## src/rtl/dmem_host_arbiter_if.sv

```systemverilog
// dmem_host_arbiter_if: host channel bundle (request/grant/ack with packed per-host commands).
interface dmem_host_arbiter_if #(
    parameter int NUM_HOST = 2,
    parameter int ADDR_W   = 32,
    parameter int DATA_W   = 32
);
    logic [NUM_HOST-1:0]        req;
    logic [NUM_HOST-1:0]        we;
    logic [NUM_HOST*ADDR_W-1:0] addr;
    logic [NUM_HOST*DATA_W-1:0] wdata;
    logic [NUM_HOST-1:0]        gnt;
    logic [NUM_HOST-1:0]        ack;
    logic [DATA_W-1:0]          rdata;
    modport master (output req, we, addr, wdata, input gnt, ack, rdata);
    modport slave  (input req, we, addr, wdata, output gnt, ack, rdata);
endinterface

```

## src/rtl/dmem_host_arbiter.sv

```systemverilog
// dmem_host_arbiter: shares data_mem between the core and round-robin host channels,
// stalling the core for one cycle when a host has waited STARVE_MAX cycles.
module dmem_host_arbiter #(
    parameter int DATA_W     = 32,
    parameter int ADDR_W     = 32,
    parameter int NUM_HOST   = 2,
    parameter int STARVE_MAX = 15
) (
    input  logic              clk,
    input  logic              rst,
    input  logic              cpu_run,
    input  logic              cpu_mem_en,
    input  logic              cpu_we,
    input  logic [2:0]        cpu_funct3,
    input  logic [ADDR_W-1:0] cpu_addr,
    input  logic [DATA_W-1:0] cpu_wdata,
    output logic              cpu_stall,
    dmem_host_arbiter_if.slave host,
    output logic              mem_we,
    output logic [2:0]        mem_funct3,
    output logic [ADDR_W-1:0] mem_addr,
    output logic [DATA_W-1:0] mem_wdata,
    input  logic [DATA_W-1:0] mem_rdata
);
    localparam int PW = NUM_HOST > 1 ? $clog2(NUM_HOST) : 1;
    localparam int CW = STARVE_MAX > 0 ? $clog2(STARVE_MAX + 1) : 1;
    logic [PW-1:0] ptr, sel, nxt;
    logic [CW-1:0] starve;
    logic          core_slot, host_slot;
    // First requester at or after the pointer; ptr+k never exceeds 2*NUM_HOST-2, so one wrap suffices.
    always_comb begin
        logic          found;
        logic [PW:0]   sum;
        logic [PW-1:0] idx;
        found = 1'b0;
        sel   = '0;
        for (int k = 0; k < NUM_HOST; k++) begin
            sum = {1'b0, ptr} + (PW+1)'(k);
            idx = sum >= (PW+1)'(NUM_HOST) ? PW'(sum - (PW+1)'(NUM_HOST)) : PW'(sum);
            if (!found && host.req[idx]) begin
                found = 1'b1;
                sel   = idx;
            end
        end
    end
    assign nxt        = sel == PW'(NUM_HOST - 1) ? '0 : sel + 1'b1;
    assign core_slot  = cpu_run & cpu_mem_en & ~cpu_stall;
    assign host_slot  = rst & ~core_slot & (|host.req);
    assign host.gnt   = host_slot ? NUM_HOST'(1) << sel : '0;
    assign mem_we     = rst & (core_slot ? cpu_we : host_slot & host.we[sel]);
    assign mem_funct3 = host_slot ? 3'b010 : cpu_funct3;
    assign mem_addr   = host_slot ? host.addr[sel*ADDR_W +: ADDR_W] : cpu_addr;
    assign mem_wdata  = host_slot ? host.wdata[sel*DATA_W +: DATA_W] : cpu_wdata;
    always_ff @(posedge clk or negedge rst) begin
        if (!rst) begin
            ptr        <= '0;
            starve     <= '0;
            cpu_stall  <= 1'b0;
            host.ack   <= '0;
            host.rdata <= '0;
        end else begin
            host.ack  <= host.gnt;
            cpu_stall <= 1'b0;
            if (host_slot) ptr <= nxt;
            if (host_slot && !host.we[sel]) host.rdata <= mem_rdata;
            if (!cpu_run || host_slot) starve <= '0;
            else if (|host.req) begin
                if (STARVE_MAX != 0 && starve == CW'(STARVE_MAX - 1)) begin
                    starve    <= '0;
                    cpu_stall <= 1'b1;
                end else if (starve != '1) starve <= starve + 1'b1;
            end
        end
    end
endmodule

```

## src/flat_wrapper.sv

```systemverilog
// flat-port wrapper written by rule: the top's interface ports become plain ports
module dmem_host_arbiter_flat 
#(
    parameter int DATA_W     = 32,
    parameter int ADDR_W     = 32,
    parameter int NUM_HOST   = 2,
    parameter int STARVE_MAX = 15
)
  (clk, rst, cpu_run, cpu_mem_en, cpu_we, cpu_funct3, cpu_addr, cpu_wdata, cpu_stall, mem_we, mem_funct3, mem_addr, mem_wdata, mem_rdata, host_req, host_we, host_addr, host_wdata, host_gnt, host_ack, host_rdata);
  dmem_host_arbiter_if #(.NUM_HOST(NUM_HOST), .ADDR_W(ADDR_W), .DATA_W(DATA_W)) host_i ();
  input  logic clk;
  input  logic rst;
  input  logic cpu_run;
  input  logic cpu_mem_en;
  input  logic cpu_we;
  input  logic [2:0] cpu_funct3;
  input  logic [ADDR_W-1:0] cpu_addr;
  input  logic [DATA_W-1:0] cpu_wdata;
  output logic cpu_stall;
  output logic mem_we;
  output logic [2:0] mem_funct3;
  output logic [ADDR_W-1:0] mem_addr;
  output logic [DATA_W-1:0] mem_wdata;
  input  logic [DATA_W-1:0] mem_rdata;
  input wire logic [$bits(host_i.req)-1:0] host_req;
  input wire logic [$bits(host_i.we)-1:0] host_we;
  input wire logic [$bits(host_i.addr)-1:0] host_addr;
  input wire logic [$bits(host_i.wdata)-1:0] host_wdata;
  output wire logic [$bits(host_i.gnt)-1:0] host_gnt;
  output wire logic [$bits(host_i.ack)-1:0] host_ack;
  output wire logic [$bits(host_i.rdata)-1:0] host_rdata;
  assign host_i.req = host_req;
  assign host_i.we = host_we;
  assign host_i.addr = host_addr;
  assign host_i.wdata = host_wdata;
  assign host_gnt = host_i.gnt;
  assign host_ack = host_i.ack;
  assign host_rdata = host_i.rdata;
  dmem_host_arbiter #(.DATA_W(DATA_W), .ADDR_W(ADDR_W), .NUM_HOST(NUM_HOST), .STARVE_MAX(STARVE_MAX)) u_core (.clk(clk), .rst(rst), .cpu_run(cpu_run), .cpu_mem_en(cpu_mem_en), .cpu_we(cpu_we), .cpu_funct3(cpu_funct3), .cpu_addr(cpu_addr), .cpu_wdata(cpu_wdata), .cpu_stall(cpu_stall), .host(host_i), .mem_we(mem_we), .mem_funct3(mem_funct3), .mem_addr(mem_addr), .mem_wdata(mem_wdata), .mem_rdata(mem_rdata));
endmodule
```

## config.mk

```make
export PLATFORM = asap7
export DESIGN_NAME = dmem_host_arbiter_flat
export DESIGN_NICKNAME = d
export VERILOG_FILES = /design/src/rtl/dmem_host_arbiter_if.sv /design/src/rtl/dmem_host_arbiter.sv /design/src/flat_wrapper.sv
export SDC_FILE = /design/constraint.sdc
export NUM_CORES = 1
export LEC_CHECK = 0
export BUFFER_PORTS_ARGS = -buffer_cell BUFx2_ASAP7_75t_R
export CORE_UTILIZATION = 35
export CORNER = BC
export CTS_BUF_LIST = BUFx2_ASAP7_75t_R BUFx4_ASAP7_75t_R BUFx8_ASAP7_75t_R
export DETAILED_ROUTE_END_ITERATION = 12
export GPL_TIMING_DRIVEN = 0
export MAX_ROUTING_LAYER = M5
export PLACE_DENSITY_LB_ADDON = 0.12
export SLEW_MARGIN = 20
export SYNTH_ARGS = -nofsm -noshare
export SYNTH_HDL_FRONTEND = slang
export SYNTH_SLANG_ARGS = --single-unit
export TNS_END_PERCENT = 10
```

## constraint.sdc

```tcl
# times in ps, capacitances in fF
create_clock -name clk -period 250 [get_ports clk]
set_clock_uncertainty 10 [all_clocks]
set_input_delay 62.5 -clock clk [delete_from_list [all_inputs] [get_ports clk]]
set_output_delay 62.5 -clock clk [all_outputs]
set_load 2 [all_outputs]
```

After elaboration in Yosys (flattened, before gate mapping). Cells that the tools add are included.

Bits in registers: 40. Bits of input ports: 236. Output and inout port bits: 105. Logic and storage cells: 62.

Add/sub/neg operators: 5. Magnitude comparators: 5. Equal/unequal tests: 2. Shift operators: 3. Multiplexer cells: 24. Bitwise logic cells: 8. Reduce and logical (&&, ||, !) cells: 10.

Operators with widths (number): $shiftx A64 B7 Y32 (2); $mux W32 (2); $mux W1 (16); $mux W4 (4); $and A1 B1 Y1 (6); $lt A1 B2 Y1 const B (3); $add A4 B1 Y4 const B (1); $eq A4 B4 Y1 const B (1); $ne A4 B4 Y1 const B (1); $logic_not A1 Y1 (3); $mux W3 (1); $reduce_bool A3 Y1 (1); $add A1 B1 Y2 const B (1); $ge A1 B2 Y1 const B (1); $ge A2 B2 Y1 const B (1); $logic_and A1 B1 Y1 (2); $mux W2 (1); $not A1 Y1 (2); $reduce_and A2 Y1 (1); $reduce_bool A2 Y1 (1); $reduce_or A2 Y1 (1); $shl A1 B1 Y2 const A (1); $sub A1 B1 Y1 const B (2); $add A1 B1 Y1 const B (1); $logic_or A1 B1 Y1 (1).

Logic depth before layout (Yosys ltp). Gate-level depths: netlist (run 1).

Depth after elaboration: 13. Mapped depth: 7.

Least setup slack after synthesis (run 1). No wires, ideal clock.

Kind: input -> output. From: in host_req[1]. To: out mem_addr[0]. Arrival time: 175.2 ps. Slack: 2.3 ps. Stages: 7. Path buffers: 3. Cell sequence: BUFx6f > OAI21x1 > OR2x6 > BUFx4f > BUFx3 > AND2x2 > AO21x1.

Longest elaborated chain between the ends: 8.

RTL lines: start: declaration (line flat_wrapper.sv:25) `input wire logic [$bits(host_i.req)-1:0] host_req;`; $mux W1 (implied by the code) (2 in series) (line dmem_host_arbiter.sv:40) `if (!found && host.req[idx]) begin`; $mux W1 (line dmem_host_arbiter.sv:40); $logic_not A1 Y1 (line dmem_host_arbiter.sv:40); $logic_and A1 B1 Y1 (line dmem_host_arbiter.sv:40); $mux W1 (line dmem_host_arbiter.sv:40); $shiftx A64 B7 Y32 (line dmem_host_arbiter.sv:52) `assign mem_addr = host_slot ? host.addr[sel*ADDR_W +: ADDR_W] : cpu_addr;`; $mux W32 (*) (line dmem_host_arbiter.sv:52); end: declaration (line flat_wrapper.sv:22) `output logic [ADDR_W-1:0] mem_addr;`.

Every way passes the cells marked *; elsewhere a longest branch is shown, timed or not. The select of a mux whose other input is x is not followed.

Final worst setup path (run 1).
From: reg u_core.cpu_stall. To: out mem_wdata[27].

Longest elaborated chain between the ends: 6.

RTL lines: start: declaration (line dmem_host_arbiter.sv:17) `output logic cpu_stall,`; start signal: assignment (line dmem_host_arbiter.sv:58) `cpu_stall <= 1'b0;`; start signal: assignment (line dmem_host_arbiter.sv:63) `cpu_stall <= 1'b0;`; start signal: assignment (line dmem_host_arbiter.sv:70) `cpu_stall <= 1'b1;`; $not A1 Y1 (line dmem_host_arbiter.sv:47) `assign core_slot = cpu_run & cpu_mem_en & ~cpu_stall;`; $and A1 B1 Y1 (line dmem_host_arbiter.sv:47); $not A1 Y1 (line dmem_host_arbiter.sv:48) `assign host_slot = rst & ~core_slot & (|host.req);`; $and A1 B1 Y1 (2 in series) (line dmem_host_arbiter.sv:48); $mux W32 (line dmem_host_arbiter.sv:53) `assign mem_wdata = host_slot ? host.wdata[sel*DATA_W +: DATA_W] : cpu_wdata;`; end: declaration (line flat_wrapper.sv:23) `output logic [DATA_W-1:0] mem_wdata;`.

Every way passes these cells.

==> impl_summary.txt, run 1 <==
----------------------------------------------------
[Place]
  Number of buffer cells added on primary ports ... 339
  Final weighted congestion of routability-driven global placement ... 0.6742
  Placed wire-length estimate ... 1835 um

[Floorplan]
  Initial cell density of the core ... 36.11%
  Die area ... 209.6 um2
  Height of the die ... 14.48 um
  Row Count ... 45
  Floorplan die width ... 14.48 um
  Total core area ... 150.9 um2
  Boundary Pins ... 341

[Clock network]
  Clock transition at the registers of the reported paths ... 18 ps
  H-tree levels ... 2
  CTS Sinks ... 40
  Maximum root-to-sink buffer count ... 2
  CTS buffer count ... 5
  Clock tree from TritonCTS ... done
  Clock latency on the worst-skew pair ... 42 ps
  CTS Root Cell ... BUFx4_ASAP7_75t_R

[Routing]
  Wire length reported by the detailed router ... 2197 um
  Number of violations reported at the end of detailed-routing iteration 0 ... 122
  Total DRC errors in the routed layout ... 0
  Total via count in the routed design ... 6446
  Number of detailed-route iterations in the first pass ... 4
  Number of routed nets with antenna violations ... 0
  Number of vias per cell ... 6.518
  Routed wire per std cell ... 2.221 um

[Critical path]
  Required @ worst endpoint ... 178 ps
  Maximum fanout encountered on the critical timing path ... 8
  Critical path startpoint category ... flip-flop
  Worst Setup Path Type ... reg -> out
  Element type at the critical path end ... primary output
  CP arrival ... 215 ps

[STA]
  Top achievable clock speed ... 3482 MHz
  Clock period minus final worst setup slack ... 287.2 ps
  Final Slew Violations ... 0
  Hold Vio Cnt, Final ... 0
  RSZ-0062 raised after global routing ... true
  Actual transition at the worst max-transition pin ... 43.67 ps
  Post-route setup slack ... -37.23 ps
  Setup violations, final ... 70
  Max-Slew Margin vs Limit ... 86.35%
  Period utilization ... 114.9%

[Layout]
  Filler cells ... 940
  NumNets Final ... 1134
  Area used by multi-input combinational logic ... 33.49 um2
  Sequential standard cell area ... 15.16 um2
  Share of the core filled with cells ... 58.12%
  Leading cell types in the layout, fill and taps excluded ... BUFx2_ASAP7_75t_R, AO21x1_ASAP7_75t_R, AND2x2_ASAP7_75t_R, AND3x1_ASAP7_75t_R, INVx1_ASAP7_75t_R
  Total inserted antenna cells ... 0
  Share of cells above drive strength 1 ... 54.84%
  Leading cell type in the layout, fill and taps excluded ... BUFx2_ASAP7_75t_R
  Area growth, synth to finish ... 60.96%

[Yosys]
  Cell count after synthesis ... 501
  Cell area after synthesis ... 54.49 um2
  Synth Warn # ... 1
  Total of flip-flops plus latches after synthesis ... 40
  Unique cell type count in the Yosys netlist ... 23
  Avg Inst Size Synth ... 0.1088 um2
  Part of the Yosys area used for sequential elements ... 27.83%

[Global route]
  Maximum number of pins on one net before global-route repair ... 43
  Overall Global Routing Usage ... 15.89%
  Number of global-route vias before repair ... 6354
  Aggregate global routing overflow ... 0
  Global-route wire length before repair ... 3274 um

[Power and ir drop]
  Total chip power ... 0.001011 W
  Largest voltage drop on the vdd net ... 3502 uV
  Pwr Density ... 11530 nW/um2
  Total leakage power ... 52.50 nW

[Run status]
  Status ... complete, but fails checks
  Violated checks ... setup timing

[Flow run]
  Maxcap violations ... 0

[Hold path]
  HP Class ... in -> async

----------------------------------------------------
-- flip-flops by register name (all words and copies together) (netlist names) --
| name | cells |
|---|---|
| u_core.host.rdata | 32 |
| u_core.host.ack | 2 |
| u_core.starve | 4 |
| u_core.cpu_stall | 1 |
| u_core.ptr | 1 |
-- metal layers --
metal / part of all wire (%) / up-vias / global-route usage [%] / wire [um]
M1: - / 2488 / - / -
M2: 33 / 3193 / 24.59 / 734
M3: 41 / 552 / 21.62 / 901
M4: 15 / 213 / 6.922 / 326
M5: 11 / 0 / 7.583 / 235
M6: 0 / 0 / - / 0
M7: 0 / - / - / 0
-- repair_timing --
action / in CTS / in global routing
setup buffers: 9 / 2
pin swaps: 6 / 6
endpoints found under the setup margin: 91 / 70
hold buffers: 0 / 1
cloned: 1 / 0
endpoints found under the hold margin: 0 / 1
resized for setup: 61 / 21
-- cell usage after synthesis --
cell type / instances / share of area, %
DFFASRHQNx1_ASAP7_75t_R: 40 / 28
AO22x1_ASAP7_75t_R: 1 / 0.24
AND5x1_ASAP7_75t_R: 1 / 0.21
TIEHIx1_ASAP7_75t_R: 1 / 0.080
AO32x1_ASAP7_75t_R: 5 / 1.1
BUFx6f_ASAP7_75t_R: 4 / 1.1
OR2x2_ASAP7_75t_R: 3 / 0.48
AND4x1_ASAP7_75t_R: 32 / 6.0
AO221x2_ASAP7_75t_R: 1 / 0.29
NAND2x1_ASAP7_75t_R: 5 / 0.80
AND2x2_ASAP7_75t_R: 69 / 11
BUFx4f_ASAP7_75t_R: 2 / 0.43
OA21x2_ASAP7_75t_R: 4 / 0.75
AO21x1_ASAP7_75t_R: 162 / 26
BUFx2_ASAP7_75t_R: 35 / 4.7
OAI21x1_ASAP7_75t_R: 3 / 0.64
OR2x6_ASAP7_75t_R: 1 / 0.32
NOR2x1_ASAP7_75t_R: 6 / 0.96
BUFx3_ASAP7_75t_R: 11 / 1.8
AND3x1_ASAP7_75t_R: 65 / 10
INVx1_ASAP7_75t_R: 43 / 3.5
AOI21x1_ASAP7_75t_R: 5 / 1.1
OR3x1_ASAP7_75t_R: 2 / 0.32
-- kinds of logic after synthesis --
group | after synthesis | share of synthesized area, %
compound gates | 181 | 30.08
buf+inv | 95 | 11.40
flops | 40 | 27.83
other cells | 1 | 0.08028
simple gates | 184 | 30.61
-- path summary, 6_finish.rpt --
| path | slack, ps | end | cells past startpoint | startpoint |
|---|---|---|---|---|
| max reg2reg | 49 | u_core.host.rdata[27] | 7 | u_core.cpu_stall |
| max | -37 | mem_wdata[27] | 7 | u_core.cpu_stall |
| min | 3 | u_core.host.rdata[9] | 1 | rst |
| max in group asynchronous | 196 | u_core.host.rdata[10] | 2 | rst |
| min in group clk | 29 | u_core.host.rdata[29] | 3 | mem_rdata[29] |
| min reg2reg | 30 | u_core.host.rdata[31] | 1 | u_core.host.rdata[31] |
-- worst max-delay path, cell delays in order, from the launching register on --
cell	delay, ps
DFFASRHQNx1_ASAP7_75t_R	46
AND3x4_ASAP7_75t_R	23
OR2x6_ASAP7_75t_R	22
BUFx12f_ASAP7_75t_R	16
BUFx12f_ASAP7_75t_R	14
AND2x4_ASAP7_75t_R	12
AO21x1_ASAP7_75t_R	19
BUFx3_ASAP7_75t_R	16
-- area by class of cell --
class,count,area share (%)
plain buffers,51,6.201
clock buffers,6,0.6650
clock inverters,2,0.1496
inverters,43,2.145
multi-input cells,365,38.19
flip-flops and latches,40,17.29
well taps,90,2.993
tie cells,40,1.995
repair buffers,352,30.37
-- metrics by stage --
step	worst slack (ps)	instance area [um2]	std cells	setup TNS [ps]	hold WS [ps]
after floorplan	2.291	56.19	540	0	28.12
after global placement	-106.4	83.53	969	-7949	29.35
after detailed placement	-106.7	83.53	969	-7981	29.73
after CTS	-38.18	86.90	986	-2329	3.976
after global routing	-43.42	87.70	989	-2737	2.090
final	-37.23	87.70	989	-2188	2.506
-- power breakdown --
part | switching [W] | internal (W)
registers | 0.0000152 | 0.000254
logic | 0.000273 | 0.000331
clock network | 0.0000811 | 0.0000565
No activity file was read; power rests on OpenSTA's default activity.
==> run 2: changes to the inputs <==
--- a/config.mk
+++ b/config.mk
@@ -5,11 +5,11 @@
 export SDC_FILE = /design/constraint.sdc
 export NUM_CORES = 1
 export LEC_CHECK = 0
-export BUFFER_PORTS_ARGS = -buffer_cell BUFx2_ASAP7_75t_R
 export CORE_UTILIZATION = 35
 export CORNER = BC
 export CTS_BUF_LIST = BUFx2_ASAP7_75t_R BUFx4_ASAP7_75t_R BUFx8_ASAP7_75t_R
 export DETAILED_ROUTE_END_ITERATION = 12
+export DONT_BUFFER_PORTS = 1
 export GPL_TIMING_DRIVEN = 0
 export MAX_ROUTING_LAYER = M5
 export PLACE_DENSITY_LB_ADDON = 0.12
==> run 2 against run 1 <==
Compared with the run above:
- routed wire length decreased by 12%
- cell count decreased by 34%
- setup slack improved by 10 ps
- clock power about the same
- critical path depth decreased by 1
- global-route usage decreased by 2.4 points
- flip-flop and latch count unchanged
- critical endpoint is now mem_addr[8]
- count of clock-buffer cells in the layout unchanged
- critical path type unchanged
- register-to-register slack got worse by 16 ps
- the run still ends with setup timing unresolved
- power decreased by 16%
==> impl_summary.txt, run 2 (synthesis results as in run 1) <==
----------------------------------------------------
[Run status]
  Status ... complete, but fails checks
  Violated checks ... setup timing

[Floorplan]
  Floorplan die width ... 14.48 um
  Height of the die ... 14.48 um
  Die area ... 209.6 um2
  Row Count ... 45
  Boundary Pins ... 341
  Initial cell density of the core ... 36.11%
  Total core area ... 150.9 um2

[Hold path]
  Startpoint of the tightest hold check path ... cpu_run
  Worst Hold Endpoint ... u_core.starve[0]
  Number of instances on the worst hold path ... 1
  HP Class ... in -> reg

[Clock network]
  CTS buffer count ... 5
  Clock transition at the registers of the reported paths ... 18 ps
  H-tree levels ... 2
  Clock tree from TritonCTS ... done
  Clock latency on the worst-skew pair ... 42 ps
  CTS Root Cell ... BUFx4_ASAP7_75t_R
  CTS Sinks ... 40
  Maximum root-to-sink buffer count ... 2

[Routing]
  Number of violations reported at the end of detailed-routing iteration 0 ... 150
  Total via count in the routed design ... 4997
  Routed M3 length ... 710 um
  Highest metal layer with signal wires ... M5
  Number of detailed-route iterations in the first pass ... 4
  Routed wire per std cell ... 2.954 um
  Detail Route M4 WL ... 333 um
  Wire length reported by the detailed router ... 1923 um
  Total DRC errors in the routed layout ... 0
  Wire length on M2 ... 628 um
  Number of vias per cell ... 7.676
  Number of routed nets with antenna violations ... 0

[Layout]
  Leading cell type in the layout, fill and taps excluded ... AO21x1_ASAP7_75t_R
  NumNets Final ... 796
  Leading cell types in the layout, fill and taps excluded ... AO21x1_ASAP7_75t_R, AND3x1_ASAP7_75t_R, AND2x2_ASAP7_75t_R, INVx1_ASAP7_75t_R
  Share of the core filled with cells ... 42.51%
  Max reg flops ... 32
  Share of cells above drive strength 1 ... 31.02%
  Total inserted antenna cells ... 0
  Biggest regs ... u_core.host.rdata x32, u_core.starve x4, u_core.host.ack x2
  Area growth, synth to finish ... 17.74%
  Most flop-heavy register ... u_core.host.rdata

[Global route]
  Number of global-route vias before repair ... 4819
  Aggregate global routing overflow ... 0
  Maximum number of pins on one net before global-route repair ... 41
  Global-route wire length before repair ... 2724 um
  Overall Global Routing Usage ... 13.53%

[Critical path]
  Worst reg2reg endpoint ... u_core.host.rdata[25]
  CP arrival ... 205 ps
  Crit path buffers/inverters ... 2
  Delay-heaviest family, CP ... simple AND/OR/NAND/NOR gates
  CP max stage cell ... DFFASRHQNx1_ASAP7_75t_R
  FF-to-FF path depth ... 6
  Worst Setup Path Type ... reg -> out
  Critical path startpoint category ... flip-flop
  Reg2Reg Launch Point ... u_core.ptr
  Required @ worst endpoint ... 178 ps
  Stage delay of the slowest cell on the critical path ... 46 ps
  Reg2Reg Setup Slack ... 32 ps
  Critical Path, Cell by Cell ... AND3x4 > OR2x6 > BUFx12f > BUFx6f > AND2x2 > AO21x2
  Maximum fanout encountered on the critical timing path ... 6
  Element type at the critical path end ... primary output

[STA]
  Setup violations, final ... 68
  Period utilization ... 110.9%
  Final Slew Violations ... 0
  Max-Slew Margin vs Limit ... 55.94%
  Setup TNS Final ... -1489 ps
  Top achievable clock speed ... 3607 MHz
  Hold Vio Cnt, Final ... 0
  Clock period minus final worst setup slack ... 277.2 ps
  RSZ-0062 raised after global routing ... true
  Post-route setup slack ... -27.21 ps
  Actual transition at the worst max-transition pin ... 141.0 ps

[Flow run]
  Maxcap violations ... 0

[Power and ir drop]
  Total leakage power ... 39.60 nW
  Total chip power ... 0.0008477 W
  Pwr Density ... 13210 nW/um2
  Largest voltage drop on the vdd net ... 3373 uV

[Place]
  Placed wire-length estimate ... 1575 um
  Final weighted congestion of routability-driven global placement ... 0.6798
  Number of buffer cells added on primary ports ... 0

----------------------------------------------------
-- run 2: area by class of cell --
| cell class | count | area (um2) |
|---|---|---|
| multi-input combinational | 365 | 34.31 |
| buffer | 50 | 5.978 |
| sequential | 40 | 15.16 |
| inverter | 43 | 1.881 |
| clock buffer | 6 | 0.5832 |
| fill | 839 | 86.75 |
| clock inverter | 2 | 0.1312 |
| tap | 90 | 2.624 |
| timing repair buffer | 15 | 1.735 |
| tie | 40 | 1.750 |
-- run 2: routing by layer --
metal	vias to the layer above	GRT usage, %
M1	1812	-
M2	2435	20.90
M3	522	16.23
M4	228	7.337
M5	0	7.917
M6	0	-
M7	-	-
-- run 2: stage by stage --
stage	cells	setup slack [ps]	cell area (um2)	hold slack [ps]
after floorplan	540	2.291	56.19	28.12
after global placement	630	-18.16	58.82	29.30
after detailed placement	630	-18.68	58.82	29.93
after CTS	648	-26.14	63.03	11.17
after global routing	651	-32.78	64.15	10.36
final	651	-27.21	64.15	11.95
-- run 2: how the worst max path moves through the flow --
stage / start / slack, ps / to / cells past startpoint
2_1_floorplan: host_req[1] / 2 / mem_addr[0] / 7
3_3_place_gp: host_req[1] / -18 / mem_addr[15] / 6
3_5_place_dp: host_req[1] / -19 / mem_addr[15] / 6
4_1_cts: u_core.cpu_stall / -26 / mem_wdata[28] / 6
5_1_grt: u_core.ptr / -33 / mem_we / 6
6_report: u_core.cpu_stall / -27 / mem_addr[8] / 6
-- run 2: timing repair --
action,4_1_cts,5_1_grt
hold buffers,1,0
cloned,3,2
setup buffers,8,1
pin swaps,6,1
hold endpoints to repair,40,0
endpoints found under the setup margin,70,70
gates resized for setup,68,24
-- run 2: power breakdown --
group	total (W)	switching, W	internal [W]
Sequential	0.000270	0.0000150	0.000255
Combinational	0.000439	0.000231	0.000208
Clock	0.000139	0.0000827	0.0000566
Total	0.000848	0.000329	0.000519
==> run 3: changes to the inputs <==
--- a/config.mk
+++ b/config.mk
@@ -5,6 +5,7 @@
 export SDC_FILE = /design/constraint.sdc
 export NUM_CORES = 1
 export LEC_CHECK = 0
+export ABC_AREA = 1
 export CORE_UTILIZATION = 35
 export CORNER = BC
 export CTS_BUF_LIST = BUFx2_ASAP7_75t_R BUFx4_ASAP7_75t_R BUFx8_ASAP7_75t_R
==> run 3 against run 2 <==
Compared with the run above:
- the run still ends with setup timing unresolved
- global-route usage is 1.7 points lower
- combinational power grew 14%
- first-iteration DRC count down 57%
- power grew 8.3%
- final area increased by 11%
- flip-flop and latch count unchanged
- largest power group unchanged
==> impl_summary.txt, run 3 <==
----------------------------------------------------
[STA]
  RSZ-0062 raised after global routing ... true
  Clock period minus final worst setup slack ... 278.6 ps
  Hold Vio Cnt, Final ... 0
  Period utilization ... 111.4%
  Post-route setup slack ... -28.59 ps
  Max-Slew Margin vs Limit ... 55.83%
  Final Slew Violations ... 0
  Setup violations, final ... 70
  Actual transition at the worst max-transition pin ... 141.3 ps
  Top achievable clock speed ... 3590 MHz

[Routing]
  Number of detailed-route iterations in the first pass ... 4
  Total DRC errors in the routed layout ... 0
  Number of vias per cell ... 7.126
  Wire length reported by the detailed router ... 1851 um
  Number of routed nets with antenna violations ... 0
  Total via count in the routed design ... 4881
  Routed wire per std cell ... 2.702 um
  Number of violations reported at the end of detailed-routing iteration 0 ... 64

[Yosys]
  Yosys top cell area share ... 23.99%
  Adder-Cell Fraction of Synth Area ... 0%
  Ranking of synthesized cells by area ... DFFASRHQNx1_ASAP7_75t_R, OAI21x1_ASAP7_75t_R, AOI21x1_ASAP7_75t_R, NAND2x1_ASAP7_75t_R, AND3x1_ASAP7_75t_R
  Cell area after synthesis ... 63.20 um2
  Unique cell type count in the Yosys netlist ... 24
  Synth Warn # ... 1
  Area share of xor/xnor cells in the synthesized design ... 0.5075%
  Compound-gate portion of the synthesized area ... 31.90%
  Avg Inst Size Synth ... 0.1195 um2
  Basic-gate share of the synthesized area counting and, or, nand and nor cells ... 30.66%
  Leading cell types by count after synthesis ... OAI21x1_ASAP7_75t_R, INVx1_ASAP7_75t_R, NAND2x1_ASAP7_75t_R
  Share of flip-flops with an asynchronous set or reset ... 100.0%
  Cell count after synthesis ... 529
  Most frequent cell after synthesis ... OAI21x1_ASAP7_75t_R
  Biggest area consumer among synthesized cells ... DFFASRHQNx1_ASAP7_75t_R
  Main combinational cell family by area after synthesis ... compound AO/OA/AOI/OAI gates
  Total of flip-flops plus latches after synthesis ... 40
  Main flop type after synthesis ... DFFASRHQNx1_ASAP7_75t_R
  Part of the Yosys area used for sequential elements ... 23.99%

[Layout]
  Leading cell type in the layout, fill and taps excluded ... OAI21x1_ASAP7_75t_R
  Area growth, synth to finish ... 12.34%
  Biggest regs ... u_core.host.rdata x32, u_core.starve x4, u_core.host.ack x2
  Most flop-heavy register ... u_core.host.rdata
  NumNets Final ... 822
  Leading cell types in the layout, fill and taps excluded ... OAI21x1_ASAP7_75t_R, INVx1_ASAP7_75t_R, AOI21x1_ASAP7_75t_R, NAND2x1_ASAP7_75t_R, AND3x1_ASAP7_75t_R
  Total inserted antenna cells ... 0
  Max reg flops ... 32
  Share of cells above drive strength 1 ... 20.44%

[Clock network]
  Maximum root-to-sink buffer count ... 2
  CTS buffer count ... 5
  Clock latency on the worst-skew pair ... 42 ps
  CTS Root Cell ... BUFx4_ASAP7_75t_R
  H-tree levels ... 2
  Clock transition at the registers of the reported paths ... 19 ps
  Clock tree from TritonCTS ... done
  CTS Sinks ... 40

[Critical path]
  Element type at the critical path end ... primary output
  Maximum fanout encountered on the critical timing path ... 7
  Crit path buffers/inverters ... 3
  Critical path startpoint category ... flip-flop
  Required @ worst endpoint ... 178 ps
  CP arrival ... 206 ps
  Stage delay of the slowest cell on the critical path ... 50 ps
  Worst Setup Path Type ... reg -> out
  Delay-heaviest family, CP ... flip-flops
  CP max stage cell ... DFFASRHQNx1_ASAP7_75t_R
  Critical Path, Cell by Cell ... NAND2x2 > NOR2x2 > NOR2x2 > INVx4 > BUFx12f > BUFx12f > NAND2x2 > OAI21x1

[Power and ir drop]
  Switching part of the total ... 46.06%
  Internal Power ... 0.0004950 W
  Combinational share of power ... 54.7%
  Flop pwr share ... 30.2%
  Total net switching power ... 0.0004227 W
  Total leakage power ... 39.93 nW
  Largest voltage drop on the vdd net ... 2634 uV
  Clk pwr share ... 15.1%
  Pwr Density ... 12920 nW/um2
  Total chip power ... 0.0009177 W

[Floorplan]
  Floorplan die width ... 15.44 um
  Boundary Pins ... 341
  Total core area ... 177.2 um2
  Die area ... 238.3 um2
  Row Count ... 49
  Height of the die ... 15.44 um
  Initial cell density of the core ... 35.67%

[Place]
  Worst slack after detailed placement ... -18.46 ps
  Placed wire-length estimate ... 1594 um
  Final weighted congestion of routability-driven global placement ... 0.6845
  Number of buffer cells added on primary ports ... 0

[Flow run]
  Maxcap violations ... 0

[Run status]
  Violated checks ... setup timing
  Status ... complete, but fails checks

[Global route]
  Aggregate global routing overflow ... 0
  Maximum number of pins on one net before global-route repair ... 41
  Overall Global Routing Usage ... 11.83%
  Number of global-route vias before repair ... 4932
  Global-route wire length before repair ... 2750 um

[Hold path]
  HP Class ... in -> reg

----------------------------------------------------
## run 3: changes by cell type in the layout (fill, tap and decap cells not counted), sizes merged, moves of 36 or more
cell | previous run | this run
OAI21 | 3 | 103
NAND2 | 5 | 109
AO21 | 162 | 0
INV | 45 | 81
AOI21 | 5 | 69
AND2 | 69 | 6
## run 3: cells by family (layout without fill, tap and decap cells)
| family | Yosys count | after routing |
|---|---|---|
| flip-flops | 40 | 40 |
| XOR/XNOR | 2 | 2 |
| other | 1 | 40 |
| AND/OR/NAND/NOR | 192 | 192 |
| AO/OA/AOI/OAI | 173 | 173 |
| buffers and inverters | 121 | 140 |
## run 3: through the flow
stage / hold WS, ps / instance area (um2) / utilization, % / cells / setup TNS (ps)
after floorplan: 29.70 / 65.03 / - / 568 / 0
after global placement: 34.37 / 67.88 / 38.31 / 666 / -893.9
after detailed placement: 34.74 / 67.88 / 38.31 / 666 / -931.3
after CTS: 4.982 / 70.77 / 39.94 / 684 / -1829
after global routing: 3.721 / 71.00 / 40.08 / 685 / -2447
final: 6.574 / 71.00 / 40.08 / 685 / -1719
## run 3: power groups by stage
stage	Sequential, W	Clock, W	Combinational (W)
floorplan	0.000281	0	0.000438
global placement	0.000283	0	0.000474
detailed placement	0.000283	0	0.000479
CTS	0.000277	0.000144	0.000507
global route	0.000279	0.000150	0.000528
finish	0.000277	0.000138	0.000502
## run 3: what timing repair did
item,4_1_cts,5_1_grt
hold buffers,1,0
setup buffers,6,1
pin swaps,41,15
setup endpoints to repair,69,70
resized for setup,39,4
endpoints found under the hold margin,40,0
gates cloned,3,0
## run 3: worst register-to-register path: stages (launching register included)
cell and delay, ps:
DFFASRHQNx1_ASAP7_75t_R 50, NAND2x2_ASAP7_75t_R 17, NOR2x2_ASAP7_75t_R 12, NOR2x2_ASAP7_75t_R 13, BUFx3_ASAP7_75t_R 16, BUFx6f_ASAP7_75t_R 14, OAI21x1_ASAP7_75t_R 10, BUFx6f_ASAP7_75t_R 19
BUFx3_ASAP7_75t_R 30, OAI21x1_ASAP7_75t_R 13
## run 3: final timing paths
path	startpoint	to	slack (ps)	cells after the start
setup reg to reg	u_core.cpu_stall	u_core.host.rdata[12]	32	9
hold reg to reg	u_core.starve[3]	u_core.starve[3]	40	2
setup / recovery	u_core.cpu_stall	mem_addr[7]	-29	8
hold / removal	mem_rdata[7]	u_core.host.rdata[7]	7	2
min in group asynchronous	rst	u_core.host.rdata[28]	29	1
max in group asynchronous	rst	u_core.host.rdata[12]	168	1
## run 3: cell type report
type                       instances  area, um2
clock inverter                     3     0.2187
multi-input combinational        367      40.21
tie                               40      1.750
timing repair buffer              11      1.239
inverter                          78      3.470
sequential                        40      15.16
tap                               98      2.858
buffer                            43      5.584
fill                             924      106.2
clock buffer                       5     0.5103
## run 3: routing by layer
layer | share of wire [%] | wire length (um) | vias up | global-route usage, %
M1 | - | - | 1777 | -
M2 | 32 | 595 | 2439 | 17.40
M3 | 42 | 777 | 470 | 16.09
M6 | 0 | 0 | 0 | -
M4 | 14 | 252 | 195 | 5.494
M7 | 0 | 0 | - | -
M5 | 12 | 225 | 0 | 6.337
